**src/rtl/ahb_pkg.sv**
```systemverilog
// AHB transfer-type encodings used by every block that observes HTRANS.
package ahb_pkg;
  localparam logic [1:0] HTRANS_IDLE   = 2'b00;
  localparam logic [1:0] HTRANS_BUSY   = 2'b01;
  localparam logic [1:0] HTRANS_NONSEQ = 2'b10;
  localparam logic [1:0] HTRANS_SEQ    = 2'b11;
endpackage

```
**src/rtl/aidc_lite_ahb_arbiter_pkg.sv**
```systemverilog
// AIDC-Lite arbiter types: ownership FSM states.
package aidc_lite_ahb_arbiter_pkg;
  typedef enum logic [1:0] {
    S_PARK  = 2'd0,
    S_WAIT  = 2'd1,
    S_BURST = 2'd2
  } arb_state_t;
endpackage

```
**src/rtl/aidc_lite_arb_pick.sv**
```systemverilog
// Combinational winner select over the request mask.
// AIDC_LITE_ARB_RR_EN: round-robin starting after i_last_w; otherwise lowest index wins.
module aidc_lite_arb_pick #(
  parameter int NUM_MST = 2,
  parameter int MW      = $clog2(NUM_MST)
) (
  input  logic [NUM_MST-1:0] i_req,
  input  logic [MW-1:0]      i_last_w,
  output logic [MW-1:0]      o_winner,
  output logic               o_any_req
);
  assign o_any_req = |i_req;

`ifdef AIDC_LITE_ARB_RR_EN
  // Smallest rotational distance from last_w+1 wins.
  always_comb begin
    int dist;
    int best;
    o_winner = '0;
    dist     = 0;
    best     = NUM_MST;
    for (int j = 0; j < NUM_MST; j++) begin
      dist = (j + NUM_MST - 1 - int'(i_last_w)) % NUM_MST;
      if (i_req[j] && (dist < best)) begin
        best     = dist;
        o_winner = MW'(j);
      end
    end
  end
`else
  logic w_unused_last_w;
  assign w_unused_last_w = ^i_last_w;

  always_comb begin
    o_winner = '0;
    for (int i = NUM_MST - 1; i >= 0; i--) begin
      if (i_req[i]) o_winner = MW'(i);
    end
  end
`endif
endmodule

```
**src/rtl/aidc_lite_ahb_arbiter.sv**
```systemverilog
// AHB2 arbiter for the shared memory slave; hands over only at INCR burst boundaries.
// AIDC_LITE_ARB_RR_EN selects round-robin arbitration (default: fixed priority).
module aidc_lite_ahb_arbiter
  import ahb_pkg::*;
  import aidc_lite_ahb_arbiter_pkg::*;
#(
  parameter int NUM_MST   = 2,
  parameter int BURST_LEN = 16,
  parameter int WAIT_MAX  = 15
) (
  input  logic                       clk,
  input  logic                       rst,
  input  logic [NUM_MST-1:0]         hbusreq_i,
  input  logic [1:0]                 htrans_i,
  input  logic                       hready_i,
  output logic [NUM_MST-1:0]         hgrant_o,
  output logic [$clog2(NUM_MST)-1:0] hmaster_o,
  output logic [$clog2(NUM_MST)-1:0] hmaster_data_o,
  output logic                       busy_o
);
  localparam int MW = $clog2(NUM_MST);
  localparam int BW = $clog2(BURST_LEN) + 1;
  localparam int WW = $clog2(WAIT_MAX + 1);

  arb_state_t         r_state, w_state_nxt;
  logic [NUM_MST-1:0] r_grant;
  logic [MW-1:0]      r_master, w_master_nxt, r_master_data;
  logic [BW-1:0]      r_beat_cnt, w_beat_nxt;
  logic [WW-1:0]      r_wait_cnt, w_wait_nxt;
  logic [MW-1:0]      w_winner, w_last_w;
  logic               w_any_req, w_take, w_park, w_end;

`ifdef AIDC_LITE_ARB_RR_EN
  logic [MW-1:0] r_last_w;
  always_ff @(posedge clk or posedge rst) begin
    if (rst)         r_last_w <= '0;
    else if (w_take) r_last_w <= w_winner;
  end
  assign w_last_w = r_last_w;
`else
  assign w_last_w = '0;
`endif

  aidc_lite_arb_pick #(.NUM_MST(NUM_MST), .MW(MW)) u_pick (
    .i_req     (hbusreq_i),
    .i_last_w  (w_last_w),
    .o_winner  (w_winner),
    .o_any_req (w_any_req)
  );

  always_comb begin
    w_state_nxt  = r_state;
    w_master_nxt = r_master;
    w_beat_nxt   = r_beat_cnt;
    w_wait_nxt   = r_wait_cnt;
    w_take       = 1'b0;
    w_park       = 1'b0;
    w_end        = 1'b0;
    case (r_state)
      S_PARK: w_take = w_any_req && hready_i;
      S_WAIT: begin
        // Timeout runs on raw cycles so a stalled bus cannot hold a dead grant.
        if (hready_i && (htrans_i == HTRANS_NONSEQ)) begin
          w_state_nxt = S_BURST;
          w_beat_nxt  = BW'(1);
        end else if (r_wait_cnt == WW'(WAIT_MAX)) begin
          w_park = 1'b1;
        end else begin
          w_wait_nxt = r_wait_cnt + WW'(1);
        end
      end
      S_BURST: begin
        if (hready_i) begin
          case (htrans_i)
            HTRANS_SEQ: begin
              if (r_beat_cnt == BW'(BURST_LEN - 1)) w_end = 1'b1;
              else                                  w_beat_nxt = r_beat_cnt + BW'(1);
            end
            HTRANS_BUSY: ;
            default: w_end = 1'b1;
          endcase
        end
        if (w_end) begin
          w_take = w_any_req;
          w_park = !w_any_req;
        end
      end
      default: w_park = 1'b1;
    endcase
    if (w_take) begin
      w_state_nxt  = S_WAIT;
      w_master_nxt = w_winner;
      w_beat_nxt   = '0;
      w_wait_nxt   = '0;
    end
    if (w_park) begin
      w_state_nxt  = S_PARK;
      w_master_nxt = '0;
    end
  end

  always_ff @(posedge clk or posedge rst) begin
    if (rst) begin
      r_state       <= S_PARK;
      r_grant       <= NUM_MST'(1);
      r_master      <= '0;
      r_master_data <= '0;
      r_beat_cnt    <= '0;
      r_wait_cnt    <= '0;
    end else begin
      r_state    <= w_state_nxt;
      r_grant    <= NUM_MST'(1) << w_master_nxt;
      r_master   <= w_master_nxt;
      r_beat_cnt <= w_beat_nxt;
      r_wait_cnt <= w_wait_nxt;
      if (hready_i) r_master_data <= r_master;
    end
  end

  assign hgrant_o       = r_grant;
  assign hmaster_o      = r_master;
  assign hmaster_data_o = r_master_data;
  assign busy_o         = (r_state != S_PARK);
endmodule
```
**config.mk**
```make
export PLATFORM = ihp-sg13g2
export DESIGN_NAME = aidc_lite_ahb_arbiter
export DESIGN_NICKNAME = d
export VERILOG_FILES = /design/src/rtl/ahb_pkg.sv /design/src/rtl/aidc_lite_ahb_arbiter_pkg.sv /design/src/rtl/aidc_lite_arb_pick.sv /design/src/rtl/aidc_lite_ahb_arbiter.sv
export SDC_FILE = /design/constraint.sdc
export NUM_CORES = 1
export LEC_CHECK = 0
export BUFFER_PORTS_ARGS = -buffer_cell sg13g2_buf_2
export CAP_MARGIN = 20
export CORE_AREA = 17 17 80 83
export CTS_BUF_LIST = sg13g2_buf_4
export DETAILED_ROUTE_END_ITERATION = 6
export DIE_AREA = 0 0 97 100
export SYNTH_ARGS = -nofsm -noshare
export SYNTH_HDL_FRONTEND = slang
export SYNTH_SLANG_ARGS = --single-unit
```
**constraint.sdc**
```tcl
create_clock -name clk -period 1.05 [get_ports clk]
set_clock_uncertainty 0.2 [all_clocks]
set_input_delay 0.1575 -clock clk [delete_from_list [all_inputs] [get_ports clk]]
set_output_delay 0.1575 -clock clk [all_outputs]
set_load 0.01 [all_outputs]
```
==> metrics.log, run 1 <==
[metrics] hold-fix buffer count after cts: 0
[metrics] TritonCTS clock tree: built
[metrics] synthesis-to-finish area growth: 29.6%
[metrics] DR WL/cell: 19.3 um
[metrics] startpoint of the worst-slack reg-to-reg timing path: r_state[1]$_DFFE_PP0P_
[metrics] total wire length: 2960 um
[metrics] max-capacitance violation count: 0
[metrics] remaining antenna violation count: 0
[metrics] Yosys warning total: 1
[metrics] endpoint of the most critical register-to-register path: r_state[0]$_DFFE_PP0P_
[metrics] violated checks: setup timing
[metrics] Post-Layout Inst Area: 2010 um2
[metrics] WL Metal4: 76 um
[metrics] via count: 880
[metrics] number of top-level pins: 12
[metrics] Avg Vias per Cell: 5.75
[metrics] data arrival time of the critical path: 0.98 ns
[metrics] Total GRT Usage: 4.83%
[metrics] RePlAce Congestion: 0.470
[metrics] count of H-tree levels built during CTS: 1
[metrics] standby leakage power: 116 nW
[metrics] critical path fanouts, max: 6
[metrics] Std-Cell Rows: 16
[metrics] minimum clock period after layout: 1.12 ns
[metrics] class of the tightest hold or removal check: input port to flop
[metrics] combinational fraction of design power: 34.3%
[metrics] via count of the first global-routing pass: 942
[metrics] non-filler cells in the finished layout: 153
[metrics] number of port buffers: 11
[metrics] total net switching power: 474 uW
[metrics] CTS Buf Count: 3
[metrics] cell with the most instances on the worst path: sg13g2_buf_1
[metrics] largest cells by area after synthesis: sg13g2_dfrbpq_1 (44%), sg13g2_and4_1 (4.7%), sg13g2_nand2b_1 (4.1%)
[metrics] Die X: 97 um
[metrics] CTS Root Cell: sg13g2_buf_4
[metrics] total count of hold-check failures in the final report: 0
[metrics] die area: 9700 um2
[metrics] global-route wire length before repair: 5280 um
[metrics] share of post-route cells with drive strength above 1: 22.2%
[metrics] kind of start point of the critical path: flop
[metrics] library cell with the largest summed area after synthesis: sg13g2_dfrbpq_1
[metrics] proportion of total power due to net switching: 24.7%
[metrics] number of nets in the synthesized netlist: 109
[metrics] register-to-register setup slack: -0.07 ns
[metrics] sinks on the clock net: 14
[metrics] Peak Freq: 890 MHz
[metrics] Pwr Density: 956 nW/um2
[metrics] total setup violations reported at the end of the flow: 13
[metrics] max-fanout violation count: 0
[metrics] path depth of the worst reg2reg path: 8
[metrics] slew at the pin closest to its max-slew limit: 0.202 ns
[metrics] initial core utilization: 41.2%
[metrics] total placed instance area: 1870 um2
[metrics] start point of the critical path: r_state[1]$_DFFE_PP0P_
[metrics] Floorplan Core Area: 3770 um2
[metrics] internal power consumption: 1.45 mW
[metrics] n_taps: 0
[metrics] total negative slack: -0.542 ns
[metrics] worst ir drop on vdd: 3.38 mV
[metrics] setup repair after global routing missed its margin: yes
[metrics] antenna diode count: 0
[metrics] Layout Nets: 161
[metrics] Setup WS pre-CTS: -0.0927 ns
[metrics] final period utilization: 107%
[metrics] nature of the critical path endpoint: flop
[metrics] worst slew margin relative to its limit: 92.0%
[metrics] maximum clock insertion buffer count: 2
[metrics] total power consumption of the routed design: 1.92 mW
[metrics] standard cell with the maximum stage delay on the critical path: sg13g2_dfrbpq_2
[metrics] required arrival time at the worst endpoint: 0.90 ns
[metrics] antenna violations before repair: 0
[metrics] setup slack after layout: -0.0733 ns
[metrics] share of the core filled with cells in the final layout: 53.3%
[metrics] worst skew pair latency: 0.17 ns
[metrics] number of standard cells after synthesis: 102
[metrics] Hold WS: 0.0785 ns
[metrics] max-slew violation total from the final report: 0
[metrics] global route total overflow: 0
[metrics] DRC violation count after routing: 0
[metrics] maximum number of pins on one net before global-route repair: 9
[metrics] Yosys top cell area share: 44.2%
[metrics] Clock Pin Slew Worst Setup and Hold Paths: 0.05 ns
[metrics] number of flip-flops and latches in the synthesized netlist: 14
[metrics] detailed-routing iteration count for the pre-antenna-repair pass: 4
[metrics] worst setup path category: flop to flop
[metrics] synthesized area per cell: 15.2 um2
[metrics] 1st-iter DRT viols: 44
[metrics] die outline height: 100 um
[metrics] Metal2 wire length: 1560 um
[metrics] post-synth design cell area: 1550 um2
[metrics] DPL Wire Length: 2400 um
[metrics] clock group share of total power: 10.8%
[metrics] post-synthesis sequential area ratio: 44.2%
[metrics] slowest cell delay on critical path: 0.21 ns
[metrics] Flop pwr share: 54.9%
[metrics] DR WL Metal3: 1320 um
[metrics] list of cells traversed by the critical path: nand2b_1 > buf_1 > buf_1 > buf_1 > buf_1 > buf_1 > or3_1 > nand2b_1
[metrics] run status: finished with violations
[metrics] distinct cell type count of the synthesized netlist: 25
[metrics] number of cells in the design after placement: 142
[metrics] timing endpoint of the critical path: r_state[0]$_DFFE_PP0P_
==> registers in the layout, indices dropped and copies added (netlist names) <==
name            cells
hgrant_o            2
hmaster_data_o      1
r_beat_cnt          5
r_state             2
r_wait_cnt          4
==> worst min path at each step <==
stage / end / cells past startpoint / from
2_1_floorplan: r_wait_cnt[3]$_DFFE_PP0P_ / 2 / r_wait_cnt[3]$_DFFE_PP0P_
3_3_place_gp: r_wait_cnt[3]$_DFFE_PP0P_ / 2 / r_wait_cnt[3]$_DFFE_PP0P_
3_5_place_dp: r_wait_cnt[3]$_DFFE_PP0P_ / 2 / r_wait_cnt[3]$_DFFE_PP0P_
4_1_cts: hgrant_o[0]$_DFF_PP1_ / 4 / hbusreq_i[0]
5_1_grt: hgrant_o[0]$_DFF_PP1_ / 4 / hbusreq_i[0]
6_report: hgrant_o[0]$_DFF_PP1_ / 4 / hbusreq_i[0]
==> cells by family after synthesis <==
| kind of cell | Yosys count | share of synthesized area (%) |
|---|---|---|
| muxes | 2 | 2.34 |
| AOI/OAI and AO/OA | 17 | 11.3 |
| DFF | 14 | 44.2 |
| and+or+nand+nor | 56 | 35.7 |
| buffers and inverters | 13 | 6.43 |
==> cells in the mapped netlist, drive strengths merged <==
master   n
dfrbpq  14
buf      3
nand2    6
inv     10
and4     5
and2     4
a21oi    6
nand3b   3
nand2b   8
nor4     2
nor3     7
o21ai    7
mux2     2
a221oi   4
nor2     4
or2      2
nand3    4
nand4    2
or3      1
nor2b    6
and3     2
==> final cells by class <==
cell class / instances / area [um2]
Fill cell: 239 / 1760
Sequential cell: 14 / 689
Multi-Input combinational cell: 75 / 804
Timing Repair Buffer: 50 / 415
Clock inverter: 1 / 5.44
Clock buffer: 3 / 43.5
Inverter: 10 / 54.4
==> power by group through the flow <==
stage / combinational (mW) / clock (mW) / sequential, mW
final: 0.660 / 0.208 / 1.05
after global routing: 0.739 / 0.241 / 1.08
after CTS: 0.640 / 0.218 / 1.06
after detailed placement: 0.587 / 0 / 1.06
after global placement: 0.573 / 0 / 1.06
after floorplan: 0.326 / 0 / 1.06
==> repair_timing <==
action                                  4_1_cts  5_1_grt
pin swaps                                     5        4
endpoints found under the setup margin       13       14
gates resized for setup                       6        4
setup buffers                                 7        1
==> critical path, delay by kind of cell, from the launching register on <==
kind / cells / cell delay (ns)
buffers and inverters: 5 / 0.32
DFF: 1 / 0.21
and+or+nand+nor: 3 / 0.27
==> placed cells by master, fill, tap and decap left out, types with 3 or more instances in the layout <==
cell type	synthesis	routed
sg13g2_nand3b_1	3	3
sg13g2_nand3_1	4	4
sg13g2_and4_1	5	5
sg13g2_inv_1	10	11
sg13g2_buf_1	1	29
sg13g2_dfrbpq_1	14	12
sg13g2_o21ai_1	7	7
sg13g2_nor3_1	7	6
sg13g2_a21oi_1	6	5
sg13g2_nand2_1	6	6
sg13g2_buf_2	0	20
sg13g2_nor2_1	3	3
sg13g2_a221oi_1	4	4
sg13g2_nor2b_1	6	4
sg13g2_nand2b_1	7	6
sg13g2_and2_1	4	4
sg13g2_buf_4	1	3
==> metal layers <==
| metal | vias up | track usage, % | share of wire (%) |
|---|---|---|---|
| Metal1 | 473 | - | - |
| Metal2 | 389 | 12.5 | 53 |
| Metal3 | 18 | 7.52 | 45 |
| Metal4 | 0 | 0 | 2.6 |
| Metal5 | - | 0 | 0 |
(Power assumes the default switching activity.)
==> run 2: changes to the inputs <==
--- a/config.mk
+++ b/config.mk
@@ -11,6 +11,7 @@
 export CTS_BUF_LIST = sg13g2_buf_4
 export DETAILED_ROUTE_END_ITERATION = 6
 export DIE_AREA = 0 0 97 100
+export REMOVE_ABC_BUFFERS = 1
 export SYNTH_ARGS = -nofsm -noshare
 export SYNTH_HDL_FRONTEND = slang
 export SYNTH_SLANG_ARGS = --single-unit
==> metrics.log, run 2 (synthesis results as in run 1) <==
[metrics] run status: finished with violations
[metrics] violated checks: setup timing
[metrics] leading cell types in the layout, fill and taps excluded: sg13g2_buf_1 (33), sg13g2_buf_2 (24), sg13g2_inv_1 (10), sg13g2_dfrbpq_1 (9), sg13g2_o21ai_1 (7)
[metrics] register-to-register setup slack: -0.15 ns
[metrics] Floorplan Core Area: 3770 um2
[metrics] n_taps: 0
[metrics] path depth of the worst reg2reg path: 5
[metrics] via count of the first global-routing pass: 889
[metrics] number of top-level pins: 12
[metrics] register containing the most flip-flops in the final layout: r_beat_cnt
[metrics] RePlAce Congestion: 0.497
[metrics] most common cell after layout, fill and taps aside: sg13g2_buf_1
[metrics] max-slew violation total from the final report: 0
[metrics] number of port buffers: 11
[metrics] synthesis-to-finish area growth: 45.4%
[metrics] global-route wire length before repair: 5130 um
[metrics] Die X: 97 um
[metrics] cell count of the worst hold path: 4
[metrics] detailed-routing iteration count for the pre-antenna-repair pass: 4
[metrics] antenna violations before repair: 0
[metrics] list of cells traversed by the critical path: nand2b_1 > o21ai_1 > buf_2 > nand4_1 > a221oi_1
[metrics] CTS Root Cell: sg13g2_buf_4
[metrics] die outline height: 100 um
[metrics] antenna diode count: 0
[metrics] setup slack after layout: -0.146 ns
[metrics] Post-Layout Inst Area: 2260 um2
[metrics] DPL Wire Length: 2370 um
[metrics] standby leakage power: 110 nW
[metrics] maximum clock insertion buffer count: 2
[metrics] sinks on the clock net: 14
[metrics] maximum number of pins on one net before global-route repair: 9
[metrics] share of post-route cells with drive strength above 1: 32.5%
[metrics] Std-Cell Rows: 16
[metrics] final period utilization: 114%
[metrics] count of H-tree levels built during CTS: 1
[metrics] share of the core filled with cells in the final layout: 59.9%
[metrics] via count: 966
[metrics] standard cell with the maximum stage delay on the critical path: sg13g2_dfrbpq_2
[metrics] die area: 9700 um2
[metrics] crit-path leading delay family: compound AO/OA/AOI/OAI gates
[metrics] buffers and inverters on the worst path: 1
[metrics] Peak Freq: 836 MHz
[metrics] remaining antenna violation count: 0
[metrics] CTS Buf Count: 3
[metrics] global route total overflow: 0
[metrics] 1st-iter DRT viols: 39
[metrics] worst hold start: hbusreq_i[0]
[metrics] total power consumption of the routed design: 2.06 mW
[metrics] minimum clock period after layout: 1.20 ns
[metrics] slew at the pin closest to its max-slew limit: 0.228 ns
[metrics] Total GRT Usage: 4.83%
[metrics] total negative slack: -1.21 ns
[metrics] TritonCTS clock tree: built
[metrics] Top Registers: r_beat_cnt (5), r_wait_cnt (4)
[metrics] kind of start point of the critical path: flop
[metrics] DR WL/cell: 20.9 um
[metrics] worst setup path category: flop to flop
[metrics] worst ir drop on vdd: 5.77 mV
[metrics] initial core utilization: 41.2%
[metrics] total setup violations reported at the end of the flow: 14
[metrics] critical path fanouts, max: 7
[metrics] required arrival time at the worst endpoint: 0.88 ns
[metrics] max-fanout violation count: 0
[metrics] number of flip-flops under the largest register name: 5
[metrics] endpoint of the most critical register-to-register path: r_beat_cnt[3]$_DFFE_PP0P_
[metrics] total count of hold-check failures in the final report: 0
[metrics] class of the tightest hold or removal check: input port to flop
[metrics] worst slew margin relative to its limit: 90.9%
[metrics] data arrival time of the critical path: 1.03 ns
[metrics] startpoint of the worst-slack reg-to-reg timing path: r_state[1]$_DFFE_PP0P_
[metrics] setup repair after global routing missed its margin: yes
[metrics] nature of the critical path endpoint: flop
[metrics] worst skew pair latency: 0.18 ns
[metrics] DRC violation count after routing: 0
[metrics] total wire length: 3470 um
[metrics] Clock Pin Slew Worst Setup and Hold Paths: 0.05 ns
[metrics] Min-Delay Endpoint: hgrant_o[1]$_DFF_PP0_
[metrics] max-capacitance violation count: 0
[metrics] Avg Vias per Cell: 5.82
[metrics] Pwr Density: 913 nW/um2
[metrics] total placed instance area: 1920 um2
[metrics] Layout Nets: 175
[metrics] slowest cell delay on critical path: 0.21 ns
-- run 2: worst max path at each step --
| stage | startpoint | to | slack (ns) | cells past startpoint |
|---|---|---|---|---|
| finish | r_state[1]$_DFFE_PP0P_ | r_beat_cnt[3]$_DFFE_PP0P_ | -0.15 | 5 |
| global route | r_state[1]$_DFFE_PP0P_ | r_beat_cnt[3]$_DFFE_PP0P_ | -0.19 | 5 |
| CTS | r_state[0]$_DFFE_PP0P_ | r_beat_cnt[3]$_DFFE_PP0P_ | -0.13 | 6 |
| detailed placement | hready_i | r_beat_cnt[3]$_DFFE_PP0P_ | -0.17 | 7 |
| global placement | hready_i | r_beat_cnt[3]$_DFFE_PP0P_ | -0.15 | 7 |
| floorplan | r_state[1]$_DFFE_PP0P_ | r_beat_cnt[3]$_DFFE_PP0P_ | -0.08 | 4 |
-- run 2: through the flow --
step | cells | hold WS [ns] | setup slack (ns)
2_1_floorplan | 99 | 0.0738 | -0.0763
3_3_place_gp | 149 | 0.0937 | -0.148
3_5_place_dp | 149 | 0.112 | -0.167
4_1_cts | 161 | 0.0698 | -0.127
5_1_grt | 166 | 0.0836 | -0.188
6_report | 166 | 0.0782 | -0.146
-- run 2: final cells by class --
type	instances	area (um2)
repair buffers	64	615
flip-flops and latches	14	695
multi-input cells	75	851
inverters	10	54.4
fillers	204	1520
clock buffers	3	43.5
-- run 2: layer usage --
metal / global-route usage [%] / vias to the layer above / wire [um]
Metal1: - / 504 / -
Metal2: 13.2 / 429 / 1810
Metal5: 0 / - / 0
Metal4: 0 / 0 / 190
Metal3: 7.06 / 33 / 1470
-- run 2: worst min-delay path: stages --
cell and delay [ns]:
sg13g2_buf_2 0.06, sg13g2_inv_1 0.04, sg13g2_nor3_2 0.11, sg13g2_nor4_2 0.06
-- run 2: timing repair --
item / CTS / global route
endpoints found under the setup margin: 14 / 14
hold buffers: 1 / 0
cloned: 0 / 0
pin swaps: 17 / 8
gates resized for setup: 18 / 19
endpoints found under the hold margin: 1 / 0
setup buffers: 8 / 5
-- run 2: report_power, final --
part | switching, mW | internal, mW | total [mW]
combinational | 0.340 | 0.445 | 0.785
sequential | 0.0851 | 0.973 | 1.06
clock | 0.112 | 0.106 | 0.218
==> run 3: changes to the inputs <==
--- a/config.mk
+++ b/config.mk
@@ -5,6 +5,7 @@
 export SDC_FILE = /design/constraint.sdc
 export NUM_CORES = 1
 export LEC_CHECK = 0
+export ABC_AREA = 1
 export BUFFER_PORTS_ARGS = -buffer_cell sg13g2_buf_2
 export CAP_MARGIN = 20
 export CORE_AREA = 17 17 80 83
==> metrics.log, run 3 <==
[metrics] DR WL/cell: 17.0 um
[metrics] maximum number of pins on one net before global-route repair: 9
[metrics] setup repair after global routing missed its margin: yes
[metrics] Flop pwr share: 55.4%
[metrics] final period utilization: 120%
[metrics] antenna violations before repair: 0
[metrics] synthesis-to-finish area growth: 33.2%
[metrics] CTS Root Cell: sg13g2_buf_4
[metrics] number of port buffers: 11
[metrics] most frequent cells after synthesis: sg13g2_nand2_1 (18), sg13g2_inv_1 (17), sg13g2_dfrbpq_1 (14), sg13g2_nor2_1 (14), sg13g2_nor3_1 (8)
[metrics] Peak Freq: 794 MHz
[metrics] total net switching power: 498 uW
[metrics] antenna diode count: 0
[metrics] DRC violation count after routing: 0
[metrics] die outline height: 100 um
[metrics] register containing the most flip-flops in the final layout: r_beat_cnt
[metrics] number of top-level pins: 12
[metrics] largest cells by area after synthesis: sg13g2_dfrbpq_1 (48%), sg13g2_nand2_1 (9.2%), sg13g2_nor2_1 (7.1%)
[metrics] max-capacitance violation count: 0
[metrics] total count of hold-check failures in the final report: 0
[metrics] minimum clock period after layout: 1.26 ns
[metrics] kind of start point of the critical path: flop
[metrics] number of standard cells after synthesis: 105
[metrics] leading cell types in the layout, fill and taps excluded: sg13g2_buf_1 (41), sg13g2_inv_1 (17), sg13g2_nand2_1 (17), sg13g2_nor2_1 (14), sg13g2_buf_2 (14)
[metrics] Top Registers: r_beat_cnt (5), r_wait_cnt (4)
[metrics] worst ir drop on vdd: 6.63 mV
[metrics] n_taps: 0
[metrics] most common flop cell mapped by yosys: sg13g2_dfrbpq_1
[metrics] post-synthesis sequential area ratio: 48.2%
[metrics] slew at the pin closest to its max-slew limit: 0.175 ns
[metrics] remaining antenna violation count: 0
[metrics] max-slew violation total from the final report: 0
[metrics] proportion of total power due to net switching: 26.9%
[metrics] Metal2 wire length: 1560 um
[metrics] required arrival time at the worst endpoint: 0.91 ns
[metrics] count of H-tree levels built during CTS: 1
[metrics] Clock Pin Slew Worst Setup and Hold Paths: 0.05 ns
[metrics] maximum clock insertion buffer count: 2
[metrics] register cell area after layout: 688 um2
[metrics] worst slew margin relative to its limit: 93.0%
[metrics] max-fanout violation count: 0
[metrics] via count of the first global-routing pass: 834
[metrics] share of the core filled with cells in the final layout: 50.2%
[metrics] most common cell after layout, fill and taps aside: sg13g2_buf_1
[metrics] 1st-iter DRT viols: 62
[metrics] setup slack after layout: -0.209 ns
[metrics] RePlAce Congestion: 0.458
[metrics] global route total overflow: 0
[metrics] hold-fix buffer count after cts: 0
[metrics] worst skew pair latency: 0.18 ns
[metrics] Total GRT Usage: 4.32%
[metrics] library cell with the largest summed area after synthesis: sg13g2_dfrbpq_1
[metrics] global-route wire length before repair: 4440 um
[metrics] Avg Vias per Cell: 5.24
[metrics] Hold WS: 0.0338 ns
[metrics] Die X: 97 um
[metrics] Floorplan Core Area: 3770 um2
[metrics] via count: 849
[metrics] Post-Layout Inst Area: 1890 um2
[metrics] number of flip-flops and latches in the synthesized netlist: 14
[metrics] synthesized area per cell: 13.5 um2
[metrics] clock group share of total power: 11.7%
[metrics] Yosys top cell area share: 48.2%
[metrics] number of flip-flops under the largest register name: 5
[metrics] nature of the critical path endpoint: flop
[metrics] share of post-route cells with drive strength above 1: 17.9%
[metrics] die area: 9700 um2
[metrics] standby leakage power: 123 nW
[metrics] combinational fraction of design power: 32.9%
[metrics] filler instances: 239
[metrics] total placed instance area: 1820 um2
[metrics] critical path fanouts, max: 6
[metrics] DPL Wire Length: 2200 um
[metrics] sinks on the clock net: 14
[metrics] violated checks: setup timing
[metrics] detailed-routing iteration count for the pre-antenna-repair pass: 4
[metrics] CTS Buf Count: 3
[metrics] TritonCTS clock tree: built
[metrics] data arrival time of the critical path: 1.12 ns
[metrics] Setup WS pre-CTS: -0.238 ns
[metrics] run status: finished with violations
[metrics] initial core utilization: 37.7%
[metrics] Yosys warning total: 1
[metrics] area of the multi-input gates: 639 um2
[metrics] post-synth design cell area: 1420 um2
[metrics] Layout Nets: 171
[metrics] total wire length: 2750 um
[metrics] Std-Cell Rows: 16
[metrics] WL Metal4: 73 um
[metrics] internal power consumption: 1.35 mW
[metrics] distinct cell type count of the synthesized netlist: 20
[metrics] total setup violations reported at the end of the flow: 13
[metrics] worst setup path category: flop to flop
[metrics] class of the tightest hold or removal check: input port to flop
[metrics] DR WL Metal3: 1120 um
[metrics] Pwr Density: 976 nW/um2
[metrics] most used standard cell by instance count after synthesis: sg13g2_nand2_1
run 3: cell types whose count changed after synthesis, moves of 3 or more:
| cell | change |
|---|---|
| sg13g2_inv_1 | +7 |
| sg13g2_and2_1 | -3 |
| sg13g2_nand3_1 | +3 |
| sg13g2_a221oi_1 | -4 |
| sg13g2_nor2b_1 | -3 |
| sg13g2_o21ai_1 | -5 |
| sg13g2_nand2b_1 | -7 |
| sg13g2_nand2_1 | +12 |
| sg13g2_and4_1 | -5 |
| sg13g2_nand2_2 | +5 |
| sg13g2_nor2_1 | +11 |
run 3: path summary, 6_finish.rpt:
kind                                             from                          to  slack, ns  cells past startpoint
setup / recovery            r_beat_cnt[1]$_DFFE_PP0P_   r_beat_cnt[2]$_DFFE_PP0P_      -0.21                     10
hold / removal                               hready_i  hmaster_data_o$_DFFE_PP0P_       0.03                      3
setup reg to reg            r_beat_cnt[1]$_DFFE_PP0P_   r_beat_cnt[2]$_DFFE_PP0P_      -0.21                     10
hold reg to reg            hmaster_data_o$_DFFE_PP0P_  hmaster_data_o$_DFFE_PP0P_       0.11                      2
max in group asynchronous                         rst      r_state[1]$_DFFE_PP0P_       0.43                      3
min in group asynchronous                         rst   r_beat_cnt[0]$_DFFE_PP0P_       0.16                      3
run 3: repair_timing:
action,CTS,global route
endpoints found under the setup margin,13,14
pin swaps,1,2
cloned,0,0
resized for setup,3,1
setup buffers,2,1
run 3: final cells by class:
| class | count | share of cell area (%) |
|---|---|---|
| clock buffers | 3 | 2.30 |
| repair buffers | 55 | 22.4 |
| flip-flops and latches | 14 | 36.3 |
| multi-input cells | 72 | 33.7 |
| inverters | 18 | 5.27 |
run 3: logic make-up after synthesis:
family,after synthesis,synth area share [%]
AOI/OAI and AO/OA,11,7.52
buffers and inverters,19,7.53
DFF,14,48.2
and+or+nand+nor,61,36.7
run 3: worst max-delay path, cell delays in order, from the launching register on:
cell             delay [ns]
sg13g2_dfrbpq_1        0.20
sg13g2_nand2_2         0.06
sg13g2_nor3_2          0.08
sg13g2_nand3_1         0.11
sg13g2_nand3_1         0.09
sg13g2_nand2_2         0.11
sg13g2_nand2_2         0.07
sg13g2_nor2_1          0.05
sg13g2_nor2_2          0.08
sg13g2_nand2_1         0.06
sg13g2_nand2_1         0.04
run 3: per-stage QoR:
step / instances / total power [mW] / TNS [ns]
after CTS: 161 / 1.86 / -2.18
after floorplan: 104 / 1.33 / -1.08
after global placement: 157 / 1.61 / -1.73
final: 162 / 1.85 / -2.22
after global routing: 162 / 1.97 / -3.56
after detailed placement: 157 / 1.63 / -2.32
run 3: routing by layer:
metal | global-route usage (%) | part of all wire [%] | up-vias
Metal1 | - | - | 458
Metal4 | 0 | 2.7 | 0
Metal2 | 11.2 | 57 | 373
Metal5 | 0 | 0 | -
Metal3 | 6.72 | 41 | 18
run 3: power groups by stage:
| stage | clock (mW) | combinational (mW) | sequential, mW |
|---|---|---|---|
| floorplan | 0 | 0.287 | 1.04 |
| global placement | 0 | 0.579 | 1.03 |
| detailed placement | 0 | 0.597 | 1.03 |
| CTS | 0.224 | 0.610 | 1.03 |
| global route | 0.246 | 0.688 | 1.04 |
| finish | 0.217 | 0.608 | 1.02 |
